--- src/rtl/disp_src_sched.sv ---
// Round-robin time-multiplexer sharing one 4-digit display among N_SRC sources,
// with a fixed dwell per grant and a dark gap between grants, paced by ce_1ms.
module disp_src_sched #(
  parameter int N_SRC    = 4,
  parameter int HOLD_MS  = 1000,
  parameter int BLANK_MS = 100,
  localparam int SRC_W   = (N_SRC > 2) ? $clog2(N_SRC) : 1
) (
  input  logic                 clk,
  input  logic                 rst_n,
  input  logic                 ce_1ms,
  input  logic [N_SRC-1:0]     req,
  input  logic [16*N_SRC-1:0]  src_dat,
  input  logic [2*N_SRC-1:0]   src_pt,
  output logic [15:0]          dat,
  output logic [1:0]           pt,
  output logic                 blank,
  output logic [N_SRC-1:0]     gnt,
  output logic [SRC_W-1:0]     cur_src
);

  localparam int HW = $clog2(HOLD_MS + 1);
  localparam int BW = $clog2(BLANK_MS + 1);

  typedef enum logic [1:0] {IDLE, SHOW, GAP} state_t;

  state_t           state, state_nxt;
  logic [SRC_W-1:0] src_nxt;
  logic [HW-1:0]    hold_cnt;
  logic [BW-1:0]    gap_cnt;
  logic [N_SRC-1:0] cur_oh;
  logic             others;
  logic             cur_req;
  logic             hold_exp, gap_exp;
  logic             pick_vld;
  logic [SRC_W-1:0] pick_idx;

  logic [15:0]      dat_d;
  logic [1:0]       pt_d;
  logic             blank_d;
  logic [N_SRC-1:0] gnt_d;

  assign cur_oh   = N_SRC'(1) << cur_src;
  assign cur_req  = req[cur_src];
  assign others   = |(req & ~cur_oh);
  assign hold_exp = ce_1ms && (hold_cnt == HW'(HOLD_MS - 1));
  assign gap_exp  = ce_1ms && (gap_cnt == BW'(BLANK_MS - 1));

  // Descending scan so the nearest requester after cur_src wins; cur_src is tried last.
  always_comb begin
    int idx;
    idx      = 0;
    pick_vld = 1'b0;
    pick_idx = cur_src;
    for (int k = N_SRC; k >= 1; k--) begin
      idx = int'(cur_src) + k;
      if (idx >= N_SRC) idx = idx - N_SRC;
      if (req[idx]) begin
        pick_vld = 1'b1;
        pick_idx = SRC_W'(idx);
      end
    end
  end

  always_ff @(posedge clk) begin
    if (!rst_n) begin
      state   <= IDLE;
      cur_src <= SRC_W'(N_SRC - 1);
    end else begin
      state   <= state_nxt;
      cur_src <= src_nxt;
    end
  end

  always_comb begin
    state_nxt = state;
    src_nxt   = cur_src;
    case (state)
      IDLE: begin
        if (pick_vld) begin
          state_nxt = SHOW;
          src_nxt   = pick_idx;
        end
      end
      SHOW: begin
        // A lone requester at expiry simply restarts its dwell without blanking.
        if (!cur_req || hold_exp) begin
          if (others)        state_nxt = GAP;
          else if (!cur_req) state_nxt = IDLE;
        end
      end
      GAP: begin
        if (gap_exp) begin
          if (pick_vld) begin
            state_nxt = SHOW;
            src_nxt   = pick_idx;
          end else begin
            state_nxt = IDLE;
          end
        end
      end
      default: state_nxt = IDLE;
    endcase
  end

  always_comb begin
    dat_d   = '0;
    pt_d    = '0;
    blank_d = 1'b1;
    gnt_d   = '0;
    if (state_nxt == SHOW) begin
      dat_d   = src_dat[16*int'(src_nxt) +: 16];
      pt_d    = src_pt[2*int'(src_nxt) +: 2];
      blank_d = 1'b0;
      gnt_d   = N_SRC'(1) << src_nxt;
    end
  end

  // Counters clear on every state change, so a strobe in the entry cycle is never counted.
  always_ff @(posedge clk) begin
    if (!rst_n) begin
      hold_cnt <= '0;
      gap_cnt  <= '0;
      dat      <= '0;
      pt       <= '0;
      blank    <= 1'b1;
      gnt      <= '0;
    end else begin
      hold_cnt <= (state == SHOW && state_nxt == SHOW && !hold_exp) ? hold_cnt + HW'(ce_1ms) : '0;
      gap_cnt  <= (state == GAP && !gap_exp) ? gap_cnt + BW'(ce_1ms) : '0;
      dat      <= dat_d;
      pt       <= pt_d;
      blank    <= blank_d;
      gnt      <= gnt_d;
    end
  end

endmodule

--- config.mk ---
export PLATFORM = ihp-sg13g2
export DESIGN_NAME = disp_src_sched
export DESIGN_NICKNAME = d
export VERILOG_FILES = /design/src/rtl/disp_src_sched.sv
export SDC_FILE = /design/constraint.sdc
export NUM_CORES = 1
export LEC_CHECK = 0
export BUFFER_PORTS_ARGS = -buffer_cell sg13g2_buf_2
export CAP_MARGIN = 20
export CORE_ASPECT_RATIO = 0.75
export CORE_MARGIN = 20
export CORE_UTILIZATION = 45
export CTS_CLUSTER_SIZE = 8
export DETAILED_ROUTE_END_ITERATION = 7
export PLACE_DENSITY = 0.7
export SYNTH_ARGS = -nofsm -noshare
export SYNTH_HDL_FRONTEND = slang
export SYNTH_SLANG_ARGS = --single-unit
--- constraint.sdc ---
create_clock -name clk -period 4.5 [get_ports clk]
set_input_delay 0.225 -clock clk [delete_from_list [all_inputs] [get_ports clk]]
set_output_delay 0.225 -clock clk [all_outputs]
set_load 0.02 [all_outputs]
==> results_dict.tcl, run 1 <==
set metrics [dict create \
    grt_pass1_wl_um 18100 \
    start_util_pct 46.8 \
    endpoint_kind "register" \
    yosysWarnings 1 \
    numPortBuffers 103 \
    post-place-ws_ns 2.25 \
    required_ns 4.61 \
    ys_seq_area_share_pct 40.7 \
    synthTopCellsByCount "nand2_1 (46), dfrbpq_1 (44), nand2b_1 (43)" \
    p_switching_mw 0.415 \
    drtPass1Iterations 4 \
    synth_area_leaders "dfrbpq_1 (41%), nand2b_1 (7.4%), a21oi_1 (6.8%)" \
    nets 627 \
    p_comb_share_pct 40.6 \
    final_layout_size_suffix_gt1_share_pct 20.7 \
    finalWirelength_um 11800 \
    hold-path-cell-count 2 \
    crit_path_max_fanout 7 \
    worstPathArrival_ns 2.21 \
    postSynthCellCount 382 \
    path_clk_slew_ns 0.05 \
    die-area_mm2 0.0221 \
    dpl.hpwl_um 9690 \
    syn_area_per_cell_um2 13.9 \
    p_seq_share_pct 47.1 \
    critPathKind "register to register" \
    worstSetupStartpointType "register" \
    cts.path.max_buffers 2 \
    max_cap_violations 0 \
    wl_per_cell_um 21.5 \
    drc 0 \
    fin_crit_sh_pct 46.6 \
    ys_seq_elements 44 \
    synth_top_cell_area_share_pct 40.7 \
    rsz0062_at_grt "no" \
    syn_area_mm2 0.00530 \
    p_int_mw 0.966 \
    clock-sinks 44 \
    powerDensity_mw_per_mm2 205 \
    placementRows 24 \
    cts_inserted_buffers 9 \
    n_tap_cell 0 \
    drtAntennaViolNets 0 \
    via_per_inst 5.11 \
    route.vias.total 2813 \
    antenna_found_initial 0 \
    yosysMostFrequentCell "nand2_1" \
    hold_slack_ns 0.180 \
    hold_buffers 0 \
    hp-class "input pin to register" \
    power_switching_share_pct 30.0 \
    die_y_um 134 \
    drt-initial-drc-count 162 \
    grt_max_degree 9 \
    synth.distinct_cells 29 \
    fin_skew_ns 0.00874 \
    postCtsSetupBuffers 0 \
    syn_to_final_growth_pct 27.0 \
    grtUsageTotal_pct 7.34 \
    ios 104 \
    cts_root_buf "buf_4" \
    coreArea_mm2 0.0113 \
    fmax_mhz 477 \
    antenna_cells 0 \
    hold_violations 0 \
    drv_fanout 0 \
    die_w_um 165 \
    cts_max_level 3 \
    clockPowerShare_pct 12.3 \
    grt_pass1_vias 2902 \
    fin_crit_ns 2.10 \
    tns_ns 0 \
    ir_worst_vdd_mv 2.31 \
    overflow 0 \
    cts_tree "done" \
    cts_resized 0 \
    rr_worst_depth 9 \
    ys.flop_type "dfrbpq_1" \
    outcome "complete, no violations" \
    place.gp.congestion 0.577 \
    slew_viol_final 0 \
    slew_headroom_pct 83.2 \
    p_leak_nw 316 \
    clk_latency_ns 0.24 \
    worst_slew_pin_slew_ns 0.421 \
    fin_ws_ns 2.40 \
    utilization_pct 59.4 \
    setup_viol 0 \
    yosysTopAreaCell "dfrbpq_1" \
]
## kinds of logic (layout without fill, tap and decap cells)
| kind of cell | after synthesis | after routing | synth area share [%] |
|---|---|---|---|
| simple gates | 146 | 146 | 23.1 |
| xor+xnor | 19 | 19 | 5.20 |
| compound gates | 88 | 88 | 15.7 |
| buf+inv | 64 | 189 | 7.98 |
| other cells | 1 | 44 | 0.137 |
| mux | 20 | 20 | 7.22 |
| flops | 44 | 44 | 40.7 |
## placed cells by master (no fill, tap or decap), types with 4 or more instances in the layout
| master | count |
|---|---|
| a21o_1 | 5 |
| xnor2_1 | 9 |
| nand2b_1 | 43 |
| nor2_1 | 25 |
| buf_4 | 9 |
| buf_1 | 31 |
| and2_1 | 4 |
| dfrbpq_1 | 44 |
| a21oi_1 | 40 |
| o21ai_1 | 39 |
| nand4_1 | 7 |
| tiehi | 44 |
| xor2_1 | 10 |
| nor2b_1 | 6 |
| nand3_1 | 8 |
| buf_2 | 103 |
| inv_1 | 46 |
| mux2_1 | 19 |
| nand2_1 | 46 |
## critical path: stages, from the launching register on
cell and delay (ns):
dfrbpq_1 0.21, and3_2 0.17, nand4_1 0.19, a21o_1 0.20
a21oi_2 0.13, xnor2_1 0.34, buf_1 0.24, buf_1 0.20
mux2_1 0.20, o21ai_1 0.09
## flip-flops by register name (all words and copies together), names as in the netlist
| signal | flops |
|---|---|
| gap_cnt | 7 |
| blank | 1 |
| pt | 2 |
| state | 2 |
| dat | 16 |
| gnt | 4 |
| hold_cnt | 10 |
| cur_src | 2 |
## metrics by stage
step | instance area [um^2] | cells | total power [mW]
floorplan | 5610 | 425 | 1.07
global placement | 6580 | 537 | 1.21
detailed placement | 6580 | 537 | 1.22
CTS | 6730 | 550 | 1.39
global route | 6730 | 550 | 1.46
finish | 6730 | 550 | 1.38
## path summary, 6_finish.rpt
kind                                              from                     end  slack (ns)
worst min register to register  hold_cnt[9]$_SDFF_PN0_  hold_cnt[9]$_SDFF_PN0_        0.33
worst max register to register   gap_cnt[0]$_SDFF_PN0_       dat[8]$_SDFF_PN0_        2.40
worst min-delay path                             rst_n   cur_src[1]$_SDFF_PN1_        0.18
worst max-delay path             gap_cnt[0]$_SDFF_PN0_       dat[8]$_SDFF_PN0_        2.40
## power groups by stage
stage,combinational (mW),clock [mW],sequential (mW)
2_1_floorplan,0.382,0,0.692
3_3_place_gp,0.550,0,0.658
3_5_place_dp,0.564,0,0.658
4_1_cts,0.565,0.176,0.651
5_1_grt,0.619,0.193,0.653
6_report,0.561,0.169,0.650
## routing by layer
layer | track usage [%] | wire length [um]
Metal5 | 0 | 0
Metal4 | 0 | 202
Metal3 | 12.6 | 5430
Metal2 | 17.3 | 6180
## layout make-up
cell class	instances	area (um^2)
clock buffers	9	131
tie cells	44	319
fillers	646	4590
flip-flops and latches	44	2160
multi-input cells	273	2710
repair buffers	134	1160
inverters	42	229
clock inverters	4	21.8
Note: power is estimated with default switching activity, not from simulation.
==> inputs of run 2 (changes only) <==
Settings changed: PLACE_DENSITY 0.7 to 0.73.
Clock period 4.5 ns to 1.9 ns, I/O delays scaled along.
==> run 2 against run 1 <==
Against the previous run:
- count of clock-buffer cells in the layout is the same
- critical path depth down 1
- cell area up 0.67%
- sequential share of layout area shrank 0.21 points
- sequential cell count is the same
- power grew 140%
- clock skew rose by 0.00092 ns
- die area unchanged
- largest cell class unchanged
==> results_dict.tcl, run 2 (same netlist as run 1, synthesis figures left out) <==
set metrics [dict create \
    outcome "complete, no violations" \
    p_total_mw 3.29 \
    path_clk_slew_ns 0.05 \
    rsz0062_at_grt "no" \
    hold_buffers 0 \
    dpl.hpwl_um 9900 \
    clock-sinks 44 \
    route.metal4.wl_um 141 \
    n_tap_cell 0 \
    dp.cells 537 \
    p_comb_share_pct 41.1 \
    route.vias.total 2819 \
    place_area_mm2 0.00659 \
    required_ns 2.01 \
    setup_viol 0 \
    cts_tree "done" \
    drv_fanout 0 \
    layout_commonest_cell "buf_2" \
    ir_worst_vdd_mv 8.11 \
    start_util_pct 46.8 \
    tns_ns 0 \
    cts_resized 0 \
    drtPass1Iterations 4 \
    drtAntennaViolNets 0 \
    max_flop_register "dat" \
    utilization_pct 59.8 \
    wl_per_cell_um 21.4 \
    endpoint_kind "register" \
    fmax_mhz 582 \
    hp-class "input pin to register" \
    die_w_um 165 \
    powerDensity_mw_per_mm2 485 \
    p_leak_nw 317 \
    most-common-layout-cells "buf_2 (104), inv_1 (46), nand2_1 (46)" \
    grtUsageTotal_pct 7.44 \
    wl_metal2_um 6460 \
    grt_pass1_vias 2905 \
    fin_crit_sh_pct 90.4 \
    antenna_found_initial 0 \
    numPortBuffers 103 \
    fin_skew_ns 0.00966 \
    critPathKind "register to register" \
    crit_path_max_fanout 8 \
    slew_viol_final 0 \
    hold_violations 0 \
    p_switching_mw 0.975 \
    clk_latency_ns 0.24 \
    final_layout_size_suffix_gt1_share_pct 21.3 \
    nets 630 \
    place.gp.congestion 0.588 \
    finalWirelength_um 11900 \
    design_area_mm2 0.00677 \
    p_seq_share_pct 47.1 \
    worst_slew_pin_slew_ns 0.398 \
    p_int_mw 2.31 \
    postCtsSetupBuffers 0 \
    cts_inserted_buffers 9 \
    cts_root_buf "buf_4" \
    worstSetupStartpointType "register" \
    max_cap_violations 0 \
    largest_reg_flops 16 \
    ios 104 \
    die_y_um 134 \
    syn_to_final_growth_pct 27.8 \
    antenna_cells 0 \
    cts.path.max_buffers 2 \
    cts_max_level 3 \
    via_per_inst 5.10 \
    reg_top3 "dat (16), hold_cnt (10), gap_cnt (7)" \
    placementRows 24 \
    grt_max_degree 9 \
    final_cells 553 \
    coreArea_mm2 0.0113 \
    overflow 0 \
    routed-wl-metal3_um 5260 \
    worstPathArrival_ns 1.82 \
    drc 0 \
    hold_slack_ns 0.0519 \
    post-place-ws_ns 0.141 \
    slew_headroom_pct 84.1 \
    clockPowerShare_pct 11.8 \
    fin_ws_ns 0.183 \
    grt_pass1_wl_um 18500 \
    power_switching_share_pct 29.6 \
    drt-initial-drc-count 112 \
    fin_crit_ns 1.72 \
    die-area_mm2 0.0221 \
]
run 2: cell count changes in the layout (fill, tap and decap cells not counted), sizes merged:
cell  before  now
buf      143  146
run 2: final cells by class:
class                           instances  area [um^2]
Tie cell                               44          319
Clock buffer                            9          131
Multi-Input combinational cell        273         2710
Fill cell                             639         4550
Inverter                               42          229
Clock inverter                          4         21.8
Sequential cell                        44         2160
Timing Repair Buffer                  137         1200
run 2: power groups by stage:
stage | Clock, mW | Sequential, mW | Combinational (mW)
floorplan | 0 | 1.64 | 0.904
CTS | 0.407 | 1.55 | 1.35
detailed placement | 0 | 1.56 | 1.34
finish | 0.388 | 1.55 | 1.35
global placement | 0 | 1.56 | 1.31
global route | 0.436 | 1.55 | 1.49
run 2: worst max-delay path, stage by stage (launching register included):
cell and delay, ns:
dfrbpq_1 0.21, and3_2 0.17, nand4_1 0.18, a21o_1 0.19, a21oi_2 0.12, xnor2_1 0.17, buf_1 0.25, mux2_1 0.21
o21ai_1 0.09
run 2: metal layers:
metal / vias up / track usage, % / part of all wire [%]
Metal5: - / 0 / 0
Metal4: 0 / 0 / 1.2
Metal3: 35 / 12.2 / 44
Metal2: 1218 / 18.2 / 54
Metal1: 1566 / - / -
run 2: worst paths after layout:
path / depth (start not counted) / slack (ns) / endpoint / startpoint
worst max-delay path: 8 / 0.18 / dat[10]$_SDFF_PN0_ / gap_cnt[0]$_SDFF_PN0_
worst min-delay path: 2 / 0.05 / cur_src[1]$_SDFF_PN1_ / rst_n
worst max register to register: 8 / 0.18 / dat[10]$_SDFF_PN0_ / gap_cnt[0]$_SDFF_PN0_
worst min register to register: 2 / 0.33 / hold_cnt[9]$_SDFF_PN0_ / hold_cnt[9]$_SDFF_PN0_
==> inputs of run 3 (changes only) <==
==> constraint.sdc (replaced) <==
create_clock -name clk -period 1.9 [get_ports clk]
set_input_delay 0.285 -clock clk [delete_from_list [all_inputs] [get_ports clk]]
set_output_delay 0.285 -clock clk [all_outputs]
set_load 0.02 [all_outputs]
==> run 3 against run 2 <==
Against the previous run:
- register-to-register slack is essentially flat
- sequential cell count is the same
- via count grew 0.96%
- sequential share of layout area is essentially flat
- clock power grew 1%
- clock skew shrank 0.0025 ns
- hold slack gained 0.18 ns
- fmax grew 0.44%
- combinational power is essentially flat
- sequential power is essentially flat
- worst setup slack gained 0.0076 ns
- critical path type unchanged
- critical path depth grew 1
- highest routed layer unchanged
==> results_dict.tcl, run 3 (same netlist as run 1, synthesis figures left out) <==
set metrics [dict create \
    outcome "complete, no violations" \
    crit_start "gap_cnt[0]$_SDFF_PN0_" \
    n_tap_cell 0 \
    syn_to_final_growth_pct 28.0 \
    grt_pass1_wl_um 19000 \
    slew_headroom_pct 82.1 \
    crit_path_end "dat[15]$_SDFF_PN0_" \
    cts_max_level 3 \
    worst_slew_pin_slew_ns 0.448 \
    grt_pass1_vias 2962 \
    antenna_found_initial 0 \
    die_w_um 165 \
    final_layout_size_suffix_gt1_share_pct 21.7 \
    wl_per_cell_um 21.7 \
    fin_skew_ns 0.00720 \
    clock-sinks 44 \
    p_total_mw 3.30 \
    max_cap_violations 0 \
    grt_max_degree 9 \
    crit_path_max_fanout 8 \
    drt-initial-drc-count 130 \
    rr_worst_depth 9 \
    final_cells 553 \
    design_area_mm2 0.00678 \
    cts_root_buf "buf_4" \
    grtUsageTotal_pct 7.63 \
    worstSetupStartpointType "register" \
    cts_inserted_buffers 9 \
    start_util_pct 46.8 \
    regToRegStartpoint "gap_cnt[0]$_SDFF_PN0_" \
    ios 104 \
    tns_ns 0 \
    required_ns 2.00 \
    worstPathArrival_ns 1.81 \
    drtPass1Iterations 4 \
    placementRows 24 \
    die-area_mm2 0.0221 \
    rsz0062_at_grt "no" \
    most-common-layout-cells "buf_2 (107), inv_1 (46), nand2_1 (46)" \
    fin_crit_sh_pct 90.0 \
    path_clk_slew_ns 0.05 \
    drtAntennaViolNets 0 \
    coreArea_mm2 0.0113 \
    ir_worst_vdd_mv 5.26 \
    overflow 0 \
    hold_slack_ns 0.230 \
    powerDensity_mw_per_mm2 487 \
    crit_chain "and3_2 -> nand4_1 -> a21o_1 -> a21oi_2 -> xnor2_1 -> buf_2 -> buf_2 -> mux2_1 -> o21ai_1" \
    critPathKind "register to register" \
    finalWirelength_um 12000 \
    antenna_cells 0 \
    r2r_slack_ns 0.19 \
    routed-wl-metal3_um 5430 \
    nets 630 \
    die_y_um 134 \
    setup_viol 0 \
    route.metal4.wl_um 382 \
    hold_violations 0 \
    numPortBuffers 103 \
    cts_tree "done" \
    drc 0 \
    r2r_end "dat[15]$_SDFF_PN0_" \
    clk_latency_ns 0.23 \
    cts.path.max_buffers 2 \
    cp_common_cell "buf_2" \
    slew_viol_final 0 \
    via_per_inst 5.15 \
    slowest_stage "dfrbpq_1" \
    hp-class "input pin to register" \
    layout_commonest_cell "buf_2" \
    max_flop_register "dat" \
    place.gp.congestion 0.585 \
    reg_top3 "dat (16), hold_cnt (10), gap_cnt (7)" \
    endpoint_kind "register" \
    p_leak_nw 314 \
    wl_metal2_um 6200 \
    hold_buffers 0 \
    drv_fanout 0 \
    slowest_delay_ns 0.21 \
    largest_reg_flops 16 \
    route.vias.total 2846 \
    dpl.hpwl_um 10100 \
    fin_crit_ns 1.71 \
    dp.cells 539 \
    fmax_mhz 585 \
    place_area_mm2 0.00662 \
]
## run 3: cell types whose count changed in the layout (fill, tap and decap cells not counted)
cell	before	now
buf_1	30	28
buf_8	0	1
buf_2	104	107
buf_4	12	10
## run 3: metal layers
layer / up-vias / global-route usage (%) / share of wire (%)
Metal5: - / 0 / 0
Metal4: 0 / 0 / 3.2
Metal3: 60 / 13.1 / 45
Metal2: 1215 / 18.0 / 52
Metal1: 1571 / - / -
## run 3: area by class of cell
class	instances	area (um^2)
Timing Repair Buffer	137	1210
Multi-Input combinational cell	273	2710
Sequential cell	44	2160
Clock inverter	4	21.8
Tie cell	44	319
Inverter	42	229
Clock buffer	9	131
Fill cell	642	4540
## run 3: how the worst min path moves through the flow
stage / start / end / slack (ns) / depth (start not counted)
6_report: rst_n / cur_src[0]$_SDFF_PN1_ / 0.23 / 2
5_1_grt: rst_n / cur_src[0]$_SDFF_PN1_ / 0.22 / 2
4_1_cts: rst_n / cur_src[0]$_SDFF_PN1_ / 0.22 / 2
3_5_place_dp: hold_cnt[9]$_SDFF_PN0_ / hold_cnt[9]$_SDFF_PN0_ / 0.32 / 2
3_3_place_gp: hold_cnt[9]$_SDFF_PN0_ / hold_cnt[9]$_SDFF_PN0_ / 0.31 / 2
2_1_floorplan: gap_cnt[0]$_SDFF_PN0_ / gap_cnt[0]$_SDFF_PN0_ / 0.30 / 2
## run 3: report_power, final
part           switching (mW)  internal [mW]
Sequential             0.0503           1.50
Combinational           0.721          0.640
Clock                   0.211          0.180
Total                   0.982           2.32
## run 3: worst max-delay path: cells and delay by family, from the launching register on
family	cells	cell delay, ns
AND/OR/NAND/NOR	2	0.34
multiplexers	1	0.19
XOR/XNOR	1	0.12
flip-flops	1	0.21
AO/OA/AOI/OAI	3	0.42
buffers and inverters	2	0.29
## run 3: stage by stage
step	utilization [%]	worst slack [ns]
after global placement	58.4	0.0629
after detailed placement	58.4	0.0138
after floorplan	-	0.207
final	59.9	0.190
after global routing	59.9	0.0362
after CTS	59.8	0.116
## run 3: timing repair
action / in CTS / in global routing
setup buffers: 0 / 1
gates resized for setup: 0 / 0
endpoints found under the setup margin: 0 / 1
